<file path="config.mk">
export PLATFORM = asap7
export DESIGN_NAME = rtttl_player_ctrl
export DESIGN_NICKNAME = d
export VERILOG_FILES = /design/src/rtl/rtttl_player_ctrl.sv
export SDC_FILE = /design/constraint.sdc
export NUM_CORES = 1
export LEC_CHECK = 0
export ABC_AREA = 1
export BUFFER_PORTS_ARGS = -buffer_cell BUFx2_ASAP7_75t_R
export CORE_MARGIN = 0.5
export CORE_UTILIZATION = 45
export CORNER = BC
export DETAILED_ROUTE_END_ITERATION = 10
export GPL_TIMING_DRIVEN = 1
export PLACE_DENSITY = 0.77
export SYNTH_ARGS = -nofsm -noshare
export SYNTH_HDL_FRONTEND = slang
export SYNTH_SLANG_ARGS = --single-unit
</file>
<file path="constraint.sdc">
# times in ps, capacitances in fF
create_clock -name clk_i -period 445 [get_ports clk_i]
set_clock_uncertainty 5 [all_clocks]
set_input_delay 44.5 -clock clk_i [delete_from_list [all_inputs] [get_ports clk_i]]
set_output_delay 44.5 -clock clk_i [all_outputs]
set_load 1 [all_outputs]
</file>
<file path="src/rtl/rtttl_player_ctrl.sv">
// RTTTL playback controller: owns tempo timing, pulls note events from the
// sequencer over a valid/ready handshake, holds each note for its duration and
// handles play/pause/stop/loop commands.
//
// Optional articulation gap: define RTTTL_PLAYER_GAP_EN to silence the last
// GAP_TICKS ticks of every note longer than GAP_TICKS.
//
// Ports:
//   clk_i, rst_i       clock, synchronous active-high reset
//   cmd_play_i         pulse: start from idle / resume from pause
//   cmd_pause_i        pulse: pause playback
//   cmd_stop_i         pulse: abort to idle (also rewinds the source)
//   loop_en_i          rewind and continue when the end marker is fetched
//   tick_div_i         cycles per 1/64-note tick minus 1 (0 acts as 1)
//   ev_valid_i/ev_ready_o   event handshake; ready only while fetching
//   ev_octave_i, ev_note_i, ev_dur_i   event fields (dur 0 = end of song)
//   src_restart_o      same-cycle pulse telling the source to rewind
//   octave_o, note_o   tone generator drive (note 0 = silent)
//   busy_o             high whenever not idle
//   done_o             one-cycle pulse, coincident with the first idle cycle
//                      after an end marker seen with loop_en_i low
`timescale 1ns/1ps
module rtttl_player_ctrl #(
  parameter int unsigned DIV_W     = 16,
  parameter int unsigned DUR_W     = 7,
  parameter int unsigned GAP_TICKS = 1
) (
  input  logic             clk_i,
  input  logic             rst_i,
  input  logic             cmd_play_i,
  input  logic             cmd_pause_i,
  input  logic             cmd_stop_i,
  input  logic             loop_en_i,
  input  logic [DIV_W-1:0] tick_div_i,
  input  logic             ev_valid_i,
  output logic             ev_ready_o,
  input  logic [3:0]       ev_octave_i,
  input  logic [3:0]       ev_note_i,
  input  logic [DUR_W-1:0] ev_dur_i,
  output logic             src_restart_o,
  output logic [3:0]       octave_o,
  output logic [3:0]       note_o,
  output logic             busy_o,
  output logic             done_o
);

`ifdef RTTTL_PLAYER_GAP_EN
  localparam bit GapEn = 1'b1;
`else
  localparam bit GapEn = 1'b0;
`endif
  localparam logic [DUR_W-1:0] GapTicks = DUR_W'(GAP_TICKS);

  typedef enum logic [2:0] {
    StIdle  = 3'd0,
    StFetch = 3'd1,
    StNote  = 3'd2,
    StGap   = 3'd3,
    StPause = 3'd4
  } state_e;

  state_e             state_q, state_d, saved_q, saved_d;
  logic [DIV_W-1:0]   cnt_q, cnt_d, div_q, div_d, eff_div;
  logic [DUR_W-1:0]   rem_q, rem_d, rem_dec;
  logic [3:0]         oct_q, oct_d, note_q, note_d;
  logic               gap_ok_q, gap_ok_d, done_q, done_d;

  assign eff_div = (tick_div_i == '0) ? DIV_W'(1) : tick_div_i;
  // Saturating decrement so remaining can never wrap.
  assign rem_dec = (rem_q != '0) ? rem_q - DUR_W'(1) : '0;

  always_comb begin
    state_d       = state_q;
    saved_d       = saved_q;
    cnt_d         = cnt_q;
    rem_d         = rem_q;
    div_d         = div_q;
    oct_d         = oct_q;
    note_d        = note_q;
    gap_ok_d      = gap_ok_q;
    done_d        = 1'b0;
    src_restart_o = 1'b0;
    ev_ready_o    = 1'b0;

    if (cmd_stop_i) begin
      state_d       = StIdle;
      cnt_d         = '0;
      rem_d         = '0;
      src_restart_o = 1'b1;
    end else if (cmd_pause_i &&
                 (state_q == StFetch || state_q == StNote || state_q == StGap)) begin
      // Counter and remaining stay frozen while paused.
      saved_d = state_q;
      state_d = StPause;
    end else begin
      unique case (state_q)
        StIdle: begin
          if (cmd_play_i) begin
            div_d         = eff_div;
            src_restart_o = 1'b1;
            state_d       = StFetch;
          end
        end
        StPause: begin
          if (cmd_play_i) state_d = saved_q;
        end
        StFetch: begin
          // Only reached without stop/pause, so an accepted event is never lost.
          ev_ready_o = 1'b1;
          if (ev_valid_i) begin
            if (ev_dur_i != '0) begin
              oct_d    = ev_octave_i;
              note_d   = ev_note_i;
              rem_d    = ev_dur_i;
              cnt_d    = '0;
              gap_ok_d = (ev_dur_i > GapTicks);
              state_d  = StNote;
            end else if (loop_en_i) begin
              src_restart_o = 1'b1;
            end else begin
              done_d  = 1'b1;
              state_d = StIdle;
            end
          end
        end
        StNote, StGap: begin
          if (cnt_q == div_q) begin
            cnt_d = '0;
            rem_d = rem_dec;
            if (rem_dec == '0) begin
              state_d = StFetch;
            end else if (GapEn && state_q == StNote && gap_ok_q && rem_dec == GapTicks) begin
              state_d = StGap;
            end
          end else begin
            cnt_d = cnt_q + DIV_W'(1);
          end
        end
        default: state_d = StIdle;
      endcase
    end
  end

  always_ff @(posedge clk_i) begin
    if (rst_i) begin
      state_q  <= StIdle;
      saved_q  <= StIdle;
      cnt_q    <= '0;
      rem_q    <= '0;
      div_q    <= DIV_W'(1);
      oct_q    <= '0;
      note_q   <= '0;
      gap_ok_q <= 1'b0;
      done_q   <= 1'b0;
    end else begin
      state_q  <= state_d;
      saved_q  <= saved_d;
      cnt_q    <= cnt_d;
      rem_q    <= rem_d;
      div_q    <= div_d;
      oct_q    <= oct_d;
      note_q   <= note_d;
      gap_ok_q <= gap_ok_d;
      done_q   <= done_d;
    end
  end

  // Octave is held through the gap so the tone generator sees only a note-off.
  always_comb begin
    octave_o = (state_q == StNote || state_q == StGap) ? oct_q : 4'd0;
    note_o   = (state_q == StNote) ? note_q : 4'd0;
    busy_o   = (state_q != StIdle);
    done_o   = done_q;
  end

endmodule

</file>
==> results of run 1 <==
## worst max-delay path, cell delays in order (launching register included)
cell	delay (ps)
DFFHQNx1_ASAP7_75t_R	64
INVx4_ASAP7_75t_R	12
AND3x4_ASAP7_75t_R	25
NAND2x2_ASAP7_75t_R	13
INVx1_ASAP7_75t_R	14
AND3x1_ASAP7_75t_R	21
NOR2x1_ASAP7_75t_R	9
OAI21x1_ASAP7_75t_R	10
BUFx2_ASAP7_75t_R	15
## area by class of cell
cell class	instances	area share (%)
well taps	76	4.09
clock buffers	8	2.13
repair buffers	49	6.60
multi-input cells	268	52.6
flip-flops and latches	54	29.1
inverters	65	5.49
## state kept, by name, indices dropped and copies added, names as in the netlist
signal   cells
rem_q        7
saved_q      3
div_q       16
cnt_q       16
note_q       4
oct_q        4
done_o       1
state_q      3
## worst max-delay path by stage
stage                             to  slack (ps)  cells after the start
2_1_floorplan  oct_q[1]$_SDFFE_PP0P_         225                      9
3_3_place_gp   cnt_q[2]$_SDFFE_PP0P_         186                      6
3_5_place_dp   cnt_q[5]$_SDFFE_PP0P_         179                      6
4_1_cts                src_restart_o         166                      8
5_1_grt                src_restart_o         154                      8
6_report               src_restart_o         166                      8
## layout by cell type (no fill, tap or decap), types with 2 or more instances in the layout
master / instances
AND4x1_ASAP7_75t_R: 3
AOI21x1_ASAP7_75t_R: 31
BUFx2_ASAP7_75t_R: 54
AND3x1_ASAP7_75t_R: 21
NAND2x2_ASAP7_75t_R: 5
DFFHQNx1_ASAP7_75t_R: 54
AND2x2_ASAP7_75t_R: 9
XOR2x2_ASAP7_75t_R: 23
OR2x2_ASAP7_75t_R: 2
NOR2x1_ASAP7_75t_R: 43
NAND2x1_ASAP7_75t_R: 38
XNOR2x2_ASAP7_75t_R: 3
NAND3x1_ASAP7_75t_R: 5
AO21x1_ASAP7_75t_R: 26
INVx1_ASAP7_75t_R: 62
OA211x2_ASAP7_75t_R: 8
OAI21x1_ASAP7_75t_R: 19
OA21x2_ASAP7_75t_R: 20
OR4x1_ASAP7_75t_R: 4
## per-layer routing
metal / vias to the layer above / global-route usage (%) / wire (µm)
M3: 134 / 16.6 / 393
M5: 0 / 1.35 / 16
M6: 0 / 0 / 0
M4: 30 / 2.08 / 64
M2: 1672 / 18.2 / 312
M1: 1370 / - / -
M7: - / 0 / 0
## power by group
group          total, mW  switching, mW  internal, mW
Combinational     0.0959         0.0537        0.0421
Clock              0.126         0.0601        0.0662
Sequential         0.200        0.00682         0.194
## per-stage QoR
step	std cells	hold slack [ps]	cell area (µm²)	worst slack, ps
after CTS	520	5.49	54.2	166
after floorplan	398	32.5	48.3	225
after global routing	520	2.12	54.2	154
after global placement	512	34.0	53.0	186
after detailed placement	512	34.0	53.0	179
final	520	6.11	54.2	166
## cells by family (layout without fill, tap and decap cells)
group	Yosys count	count (layout)	synth area share, %
simple gates	136	136	26.8
buf+inv	76	122	8.45
compound gates	106	106	23.5
flops	54	54	32.6
xor+xnor	26	26	8.63
## synth_stat cells (2+ instances only)
| library cell | n |
|---|---|
| INVx1_ASAP7_75t_R | 62 |
| DFFHQNx1_ASAP7_75t_R | 54 |
| NOR2x1_ASAP7_75t_R | 43 |
| NAND2x1_ASAP7_75t_R | 38 |
| AOI21x1_ASAP7_75t_R | 31 |
| AO21x1_ASAP7_75t_R | 26 |
| XOR2x2_ASAP7_75t_R | 23 |
| AND3x1_ASAP7_75t_R | 21 |
| OA21x2_ASAP7_75t_R | 20 |
| OAI21x1_ASAP7_75t_R | 19 |
| AND2x2_ASAP7_75t_R | 9 |
| OA211x2_ASAP7_75t_R | 8 |
| BUFx2_ASAP7_75t_R | 6 |
| NAND2x2_ASAP7_75t_R | 5 |
| NAND3x1_ASAP7_75t_R | 5 |
| OR4x1_ASAP7_75t_R | 4 |
| AND4x1_ASAP7_75t_R | 3 |
| BUFx3_ASAP7_75t_R | 3 |
| XNOR2x2_ASAP7_75t_R | 3 |
| OR2x2_ASAP7_75t_R | 2 |
==> results.md, run 1 <==
* Setup TNS after final layout at 0 ps
* Remaining number of nets flagged by the antenna check after routing at 0
* Worst hold stages at 3
* Vias in the first global route at 3133
* Rows at 38
* Number of clock sinks seen by CTS at 54
* Max-cap check violation count at 0
* Min-Delay Startpoint: tick_div_i[7]
* Fmax at 3580 MHz
* Final cycle utilization of the critical path at 62.7%
* Total power divided by cell area at 7800 nW/µm²
* H-tree levels at 2
* Buffer cell driving the clock tree root: BUFx2_ASAP7_75t_R
* Setup violation total in the final timing report at 0
* Placer congestion estimate at 0.541
* Combined area of the multi-input logic cells at 28.5 µm²
* Ys Warns at 1
* First-pass iteration count of the detailed router at 4
* Max FO, Critical Path at 8
* Register area share after synthesis at 32.6%
* Number of placed I/O pins at 50
* Clock-pin slew on the worst setup and hold paths at 37 ps
* Floorplan Core Area at 106 µm²
* Static leakage at 33.0 nW
* Total Nets Final at 481
* Time the worst path needs with I/O delays and setup at 279 ps
* Fill cell count at 559
* Startpoint Class: register
* Number of cells traversed by the worst register-to-register path at 7
* Number of storage elements in the synthesis netlist at 54
* Total gr overflow at 0
* RSZ-0062 raised after global routing: false
* Reg-to-reg critical path endpoint: div_q[0]$_SDFFE_PP1P_
* Cts bufs inserted at 5
* Worst slew margin relative to its limit at 67.9%
* Worst hold path endpoint: div_q[7]$_SDFFE_PP0P_
* Post-cts gate resize count at 0
* Critical path data arrival time at 230 ps
* Die height at 11.4 µm
* Post-synth top area cell: DFFHQNx1_ASAP7_75t_R
* Prevailing post-synth register cell: DFFHQNx1_ASAP7_75t_R
* Clock Latency Late Sink at 44 ps
* HP Class: in -> reg
* Synthesized cell area at 48.3 µm²
* Post-synthesis cell count at 398
* Final cell utilization of the core at 51.2%
* Power Total at 0.423 mW
* Syn-to-layout area delta at 12.1%
* Maximum clock insertion buffer count at 2
* Initial drt markers at 63
* R2R Path Start: state_q[0]$_SDFFE_PP0P_
* Worst Setup End Kind: output pin
* Peak ir drop on the vdd network at 2750 µV
* Result of the run: finished clean
* Crit. Startpoint: state_q[0]$_SDFFE_PP0P_
* Final HPWL DP at 635 µm
* Port bufs at 49
* Chip width at 11.4 µm
* Drt via density at 6.17
* Antenna Cells at 0
* Drt wl/cell at 1.51 µm
* Final number of max-transition violations at 0
* Synth area leaders: DFFHQNx1_ASAP7_75t_R (33%), NOR2x1_ASAP7_75t_R (7.8%), XOR2x2_ASAP7_75t_R (7.6%)
* Hold Buf Count CTS at 0
* FFs w/ async S/R, synth at 0%
* Hold Fails Final Rpt at 0
* Fraction of layout cells with a size suffix above 1 at 30.2%
* Crit Path Class: reg -> out
* Initial cell density of the core at 45.7%
* Avg Synthesized Cell Area at 0.121 µm²
* Worst R2R Setup Slack at 170 ps
* TritonCTS clock tree: built
* Post-Synthesis Net Count at 436
* Share of the synthesized area in the top cell type at 32.6%
* Sequential Area at 15.7 µm²
* Floorplan die area at 129 µm²
* Distinct cell type count after synthesis at 33
* Pin count of the biggest net entering global routing at 25
* Post-CTS Repair Setup Buffers at 0
* Aggregate routed wire length at 787 µm
* Slew of the pin with the lowest slew margin at 103 ps
* Global routing usage summed across all routing layers at 7.91%
* Wire length of the first global-routing pass at 1320 µm
* Vias after detailed routing at 3206
* DRC violations left at 0
* Data required, critical path at 396 ps
Power figures use the tool's default switching activity.
==> run 2: changes to the inputs <==
Clock period 445 ps to 260 ps, I/O delays scaled along.
==> run 2 against run 1 <==
Clock power is 20% higher. Routed wire length is 5.7% higher. Sequential cell count stayed put. Sequential share of layout area is 1.5 points lower. Cell area is 5.4% higher. Critical path type unchanged. Critical endpoint unchanged. Highest routed layer unchanged.
==> results.md, run 2 (synthesis gave the netlist of run 1 again) <==
* Result of the run: finished clean
* Global routing usage summed across all routing layers at 8.40%
* Fmax at 4010 MHz
* Peak ir drop on the vdd network at 4030 µV
* Family with the most delay on the worst path: simple AND/OR/NAND/NOR gates
* Worst Hold Slack at 3.08 ps
* Number of placed I/O pins at 50
* Cell type of the slowest stage on the worst timing path: DFFHQNx1_ASAP7_75t_R
* Port bufs at 49
* Final HPWL DP at 628 µm
* Hold Buf Count CTS at 35
* Post-CTS Repair Setup Buffers at 0
* Cts bufs inserted at 5
* Worst hold stages at 4
* CP bufs+invs at 3
* Clock Latency Late Sink at 45 ps
* Antenna Cells at 0
* H-tree levels at 2
* Drt wl/cell at 1.48 µm
* Initial cell density of the core at 45.7%
* Data required, critical path at 229 ps
* Final cycle utilization of the critical path at 95.8%
* Final cell utilization of the core at 54.0%
* Most common cell after layout, fill and taps aside: BUFx2_ASAP7_75t_R
* Total gr overflow at 0
* Worst Setup End Kind: output pin
* Area after DPL at 53.7 µm²
* Syn-to-layout area delta at 18.2%
* Remaining number of nets flagged by the antenna check after routing at 0
* Total Nets Final at 523
* Static leakage at 35.0 nW
* Fraction of layout cells with a size suffix above 1 at 36.2%
* Vias in the first global route at 3297
* Crit path cell chain: INVx4 > AND3x4 > NAND2x2 > INVx1 > AND3x1 > NOR2x1 > OAI21x1 > BUFx2
* Cell count after placement at 519
* Post-cts gate resize count at 0
* Startpoint Class: register
* RSZ-0062 raised after global routing: false
* Routed length on M2 at 326 µm
* Critical path data arrival time at 218 ps
* TritonCTS clock tree: built
* Worst slew margin relative to its limit at 68.0%
* Wire length on M3 at 433 µm
* Biggest regs: cnt_q: 16 flops, div_q: 16 flops, rem_q: 7 flops
* Worst hold path endpoint: rem_q[0]$_SDFFE_PP0P_
* Hold Fails Final Rpt at 0
* Final worst setup slack at 10.9 ps
* Worst R2R Setup Slack at 18 ps
* Number of clock sinks seen by CTS at 54
* Max-cap check violation count at 0
* Time the worst path needs with I/O delays and setup at 249 ps
* Number of cells traversed by the worst register-to-register path at 7
* Pre-CTS setup slack at 27.4 ps
* Setup violation total in the final timing report at 0
* Placer congestion estimate at 0.533
* Drt via density at 6.08
* Rows at 38
* DRC violations left at 0
* Maximum clock insertion buffer count at 2
* Buffer cell driving the clock tree root: BUFx2_ASAP7_75t_R
* First-pass iteration count of the detailed router at 2
* Max FO, Critical Path at 7
* Die height at 11.4 µm
* Worst path max stage delay at 54 ps
* Crit Path Class: reg -> out
* Aggregate routed wire length at 832 µm
* Floorplan die area at 129 µm²
* Wire length of the first global-routing pass at 1400 µm
* Total power divided by cell area at 11800 nW/µm²
* Initial drt markers at 34
* HP Class: in -> reg
* Reg-to-reg critical path endpoint: div_q[0]$_SDFFE_PP1P_
* Min-Delay Startpoint: ev_dur_i[0]
* Chip width at 11.4 µm
* Pin count of the biggest net entering global routing at 20
* R2R Path Start: state_q[1]$_SDFFE_PP0P_
* M4 WL at 55 µm
* Setup TNS after final layout at 0 ps
* Floorplan Core Area at 106 µm²
* Vias after detailed routing at 3415
* Clock-pin slew on the worst setup and hold paths at 38 ps
* Post-route non-filler standard cell count at 562
* Highest-count cells in the layout ignoring fill and taps: BUFx2_ASAP7_75t_R (89), INVx1_ASAP7_75t_R (62), DFFHQNx1_ASAP7_75t_R (54)
* Top routing layer used: M5
* Power Total at 0.674 mW
* Slew of the pin with the lowest slew margin at 102 ps
* Final number of max-transition violations at 0
* Post-route standard cell area excluding fillers at 57.1 µm²
## run 2: changes by cell type in the layout (fill, tap and decap cells not counted), sizes merged
cell     change
BUF         +40
INV          +1
CKINVDC      +1
## run 2: worst register-to-register path: stages, from the launching register on
cell	delay, ps
DFFHQNx1_ASAP7_75t_R	53
NAND2x1_ASAP7_75t_R	27
AND3x2_ASAP7_75t_R	35
NOR2x1_ASAP7_75t_R	19
NAND2x2_ASAP7_75t_R	26
INVx2_ASAP7_75t_R	33
OA21x2_ASAP7_75t_R	26
OAI21x1_ASAP7_75t_R	6
## run 2: final cells by class
type / count / area, µm²
Clock buffer: 6 / 0.481
Tap cell: 76 / 2.22
Timing Repair Buffer: 91 / 6.79
Sequential cell: 54 / 15.7
Fill cell: 558 / 48.7
Clock inverter: 2 / 0.394
Inverter: 65 / 2.97
Multi-Input combinational cell: 268 / 28.5
## run 2: routing by layer
metal	track usage, %	vias to the layer above
M7	0	-
M6	0	0
M5	1.49	0
M4	2.08	26
M3	18.4	125
M2	18.4	1810
M1	-	1454
## run 2: where the power goes
part	switching (mW)	internal, mW	leakage (nW)
Sequential	0.0107	0.331	8.83
Clock	0.108	0.0424	0.447
Combinational	0.0974	0.0831	25.7
## run 2: how the worst max path moves through the flow
stage                             from               endpoint  depth (start not counted)
3_5_place_dp   state_q[1]$_SDFFE_PP0P_  oct_q[0]$_SDFFE_PP0P_                          6
3_3_place_gp   state_q[0]$_SDFFE_PP0P_  oct_q[1]$_SDFFE_PP0P_                          6
6_report       state_q[0]$_SDFFE_PP0P_          src_restart_o                          8
2_1_floorplan  state_q[0]$_SDFFE_PP0P_  oct_q[1]$_SDFFE_PP0P_                          9
5_1_grt        state_q[0]$_SDFFE_PP0P_          src_restart_o                          8
4_1_cts        state_q[0]$_SDFFE_PP0P_          src_restart_o                          8
==> run 3: changes to the inputs <==
Settings changed: CORE_MARGIN 0.5 to not set.
==> run 3 against run 2 <==
Non-clock buffer count grew 4. Die area grew 18%. Cell area grew 0.54%. Clock-buffer cell count is the same. Core utilization grew 0.29 points. Global-route usage shrank 1.2 points. Sequential cell count is the same. First-iteration DRC count grew 5.9%. Routed wire length grew 4.9%. Final cell count grew 0.71%. Critical endpoint unchanged.
==> results.md, run 3 (synthesis gave the netlist of run 1 again) <==
* Result of the run: finished clean
* Reg-to-reg critical path endpoint: rem_q[0]$_SDFFE_PP0P_
* Hold Fails Final Rpt at 0
* Buffer cell driving the clock tree root: BUFx2_ASAP7_75t_R
* Worst path max stage delay at 54 ps
* Crit. Startpoint: state_q[0]$_SDFFE_PP0P_
* Max FO, Critical Path at 7
* Worst R2R Setup Slack at 26 ps
* Total Nets Final at 527
* Drt via density at 6.03
* Initial drt markers at 36
* Final cycle utilization of the critical path at 94.8%
* DRC violations left at 0
* Slew of the pin with the lowest slew margin at 60.7 ps
* Max-cap check violation count at 0
* Maximum clock insertion buffer count at 2
* Biggest regs: cnt_q: 16 flops, div_q: 16 flops, rem_q: 7 flops
* TritonCTS clock tree: built
* Wire length of the first global-routing pass at 1460 µm
* Aggregate routed wire length at 873 µm
* Final HPWL DP at 692 µm
* Drt wl/cell at 1.54 µm
* Rows at 38
* Port bufs at 49
* Number of placed I/O pins at 50
* R2R Path Start: state_q[0]$_SDFFE_PP0P_
* Critical path data arrival time at 215 ps
* Total power divided by cell area at 11700 nW/µm²
* Cts bufs inserted at 5
* Peak ir drop on the vdd network at 4860 µV
* Cell type of the slowest stage on the worst timing path: DFFHQNx1_ASAP7_75t_R
* Remaining number of nets flagged by the antenna check after routing at 0
* Number of clock sinks seen by CTS at 54
* Post-CTS Repair Setup Buffers at 0
* H-tree levels at 2
* Post-cts gate resize count at 0
* Vias after detailed routing at 3415
* Clock-pin slew on the worst setup and hold paths at 36 ps
* Post-route standard cell area excluding fillers at 57.4 µm²
* Final number of max-transition violations at 0
* Setup TNS after final layout at 0 ps
* Worst hold stages at 5
* Static leakage at 35.3 nW
* Time the worst path needs with I/O delays and setup at 246 ps
* Most common cell after layout, fill and taps aside: BUFx2_ASAP7_75t_R
* Combined area of the multi-input logic cells at 28.5 µm²
* Min-Delay Startpoint: ev_dur_i[1]
* RSZ-0062 raised after global routing: false
* Pin count of the biggest net entering global routing at 19
* Syn-to-layout area delta at 18.8%
* Worst Setup End Kind: output pin
* Floorplan die area at 153 µm²
* Clock Latency Late Sink at 44 ps
* HP Class: in -> reg
* Die height at 12.4 µm
* Number of cells traversed by the worst register-to-register path at 10
* Vias in the first global route at 3424
* Antenna Cells at 0
* Setup violation total in the final timing report at 0
* Worst hold path endpoint: rem_q[1]$_SDFFE_PP0P_
* Initial cell density of the core at 45.7%
* Highest-count cells in the layout ignoring fill and taps: BUFx2_ASAP7_75t_R (88), INVx1_ASAP7_75t_R (62), DFFHQNx1_ASAP7_75t_R (54)
* Crit path cell chain: INVx4 > AND3x4 > NAND2x2 > INVx1 > AND3x1 > NOR2x1 > OAI21x1 > BUFx2
* Crit Path Class: reg -> out
* Floorplan Core Area at 106 µm²
* First-pass iteration count of the detailed router at 4
* Fill cell count at 546
* Area after DPL at 54.0 µm²
* Placer congestion estimate at 0.550
* Final cell utilization of the core at 54.2%
* Fmax at 4060 MHz
* Worst slew margin relative to its limit at 81.0%
* Chip width at 12.4 µm
* Startpoint Class: register
* Fraction of layout cells with a size suffix above 1 at 36.7%
* Sequential Area at 15.7 µm²
* Data required, critical path at 229 ps
* Total gr overflow at 0
* Global routing usage summed across all routing layers at 7.22%
-- run 3: cell count changes in the layout (fill, tap and decap cells not counted) --
| cell | delta |
|---|---|
| BUFx3_ASAP7_75t_R | +6 |
| BUFx6f_ASAP7_75t_R | -1 |
| BUFx2_ASAP7_75t_R | -1 |
-- run 3: per-stage QoR --
| step | setup slack (ps) | total power [mW] | hold WS, ps | instances |
|---|---|---|---|---|
| global placement | 35.8 | 0.525 | 34.0 | 524 |
| finish | 13.5 | 0.673 | 5.74 | 566 |
| global route | 4.23 | 0.694 | 4.22 | 566 |
| detailed placement | 32.7 | 0.526 | 34.6 | 524 |
| CTS | 13.2 | 0.675 | 0.402 | 565 |
| floorplan | 40.3 | 0.496 | 21.7 | 398 |
-- run 3: area by class of cell --
class | instances | share of cell area, %
repair buffers | 95 | 12.4
multi-input cells | 268 | 49.6
clock buffers | 6 | 0.838
clock inverters | 2 | 0.686
inverters | 65 | 5.18
well taps | 76 | 3.86
flip-flops and latches | 54 | 27.4
-- run 3: repair_timing --
item,CTS,global route
hold endpoints to repair,25,1
endpoints found under the setup margin,0,0
hold buffers,33,1
-- run 3: routing by layer --
| metal | routed length [µm] | vias up | share of wire [%] | track usage [%] |
|---|---|---|---|---|
| M7 | 0 | - | 0 | 0 |
| M2 | 351 | 1792 | 40 | 16.0 |
| M6 | 0 | 0 | 0 | 0 |
| M5 | 31 | 0 | 3.6 | 1.71 |
| M4 | 62 | 30 | 7.1 | 1.92 |
| M3 | 427 | 131 | 49 | 15.4 |
| M1 | - | 1462 | - | - |
-- run 3: report_power, final --
part           total (mW)  switching, mW  internal, mW
Combinational       0.182         0.0975        0.0847
Clock               0.148          0.106        0.0424
Sequential          0.343         0.0112         0.331
-- run 3: worst max-delay path, delay by kind of cell (launching register included) --
family / cells / cell delay [ps]
AO/OA/AOI/OAI: 1 / 10
buffers and inverters: 3 / 39
flip-flops: 1 / 54
AND/OR/NAND/NOR: 4 / 67
-- run 3: how the worst max path moves through the flow --
stage	end	slack [ps]
floorplan	oct_q[1]$_SDFFE_PP0P_	40
global placement	rem_q[5]$_SDFFE_PP0P_	36
detailed placement	rem_q[1]$_SDFFE_PP0P_	33
CTS	src_restart_o	13
global route	src_restart_o	4
finish	src_restart_o	14
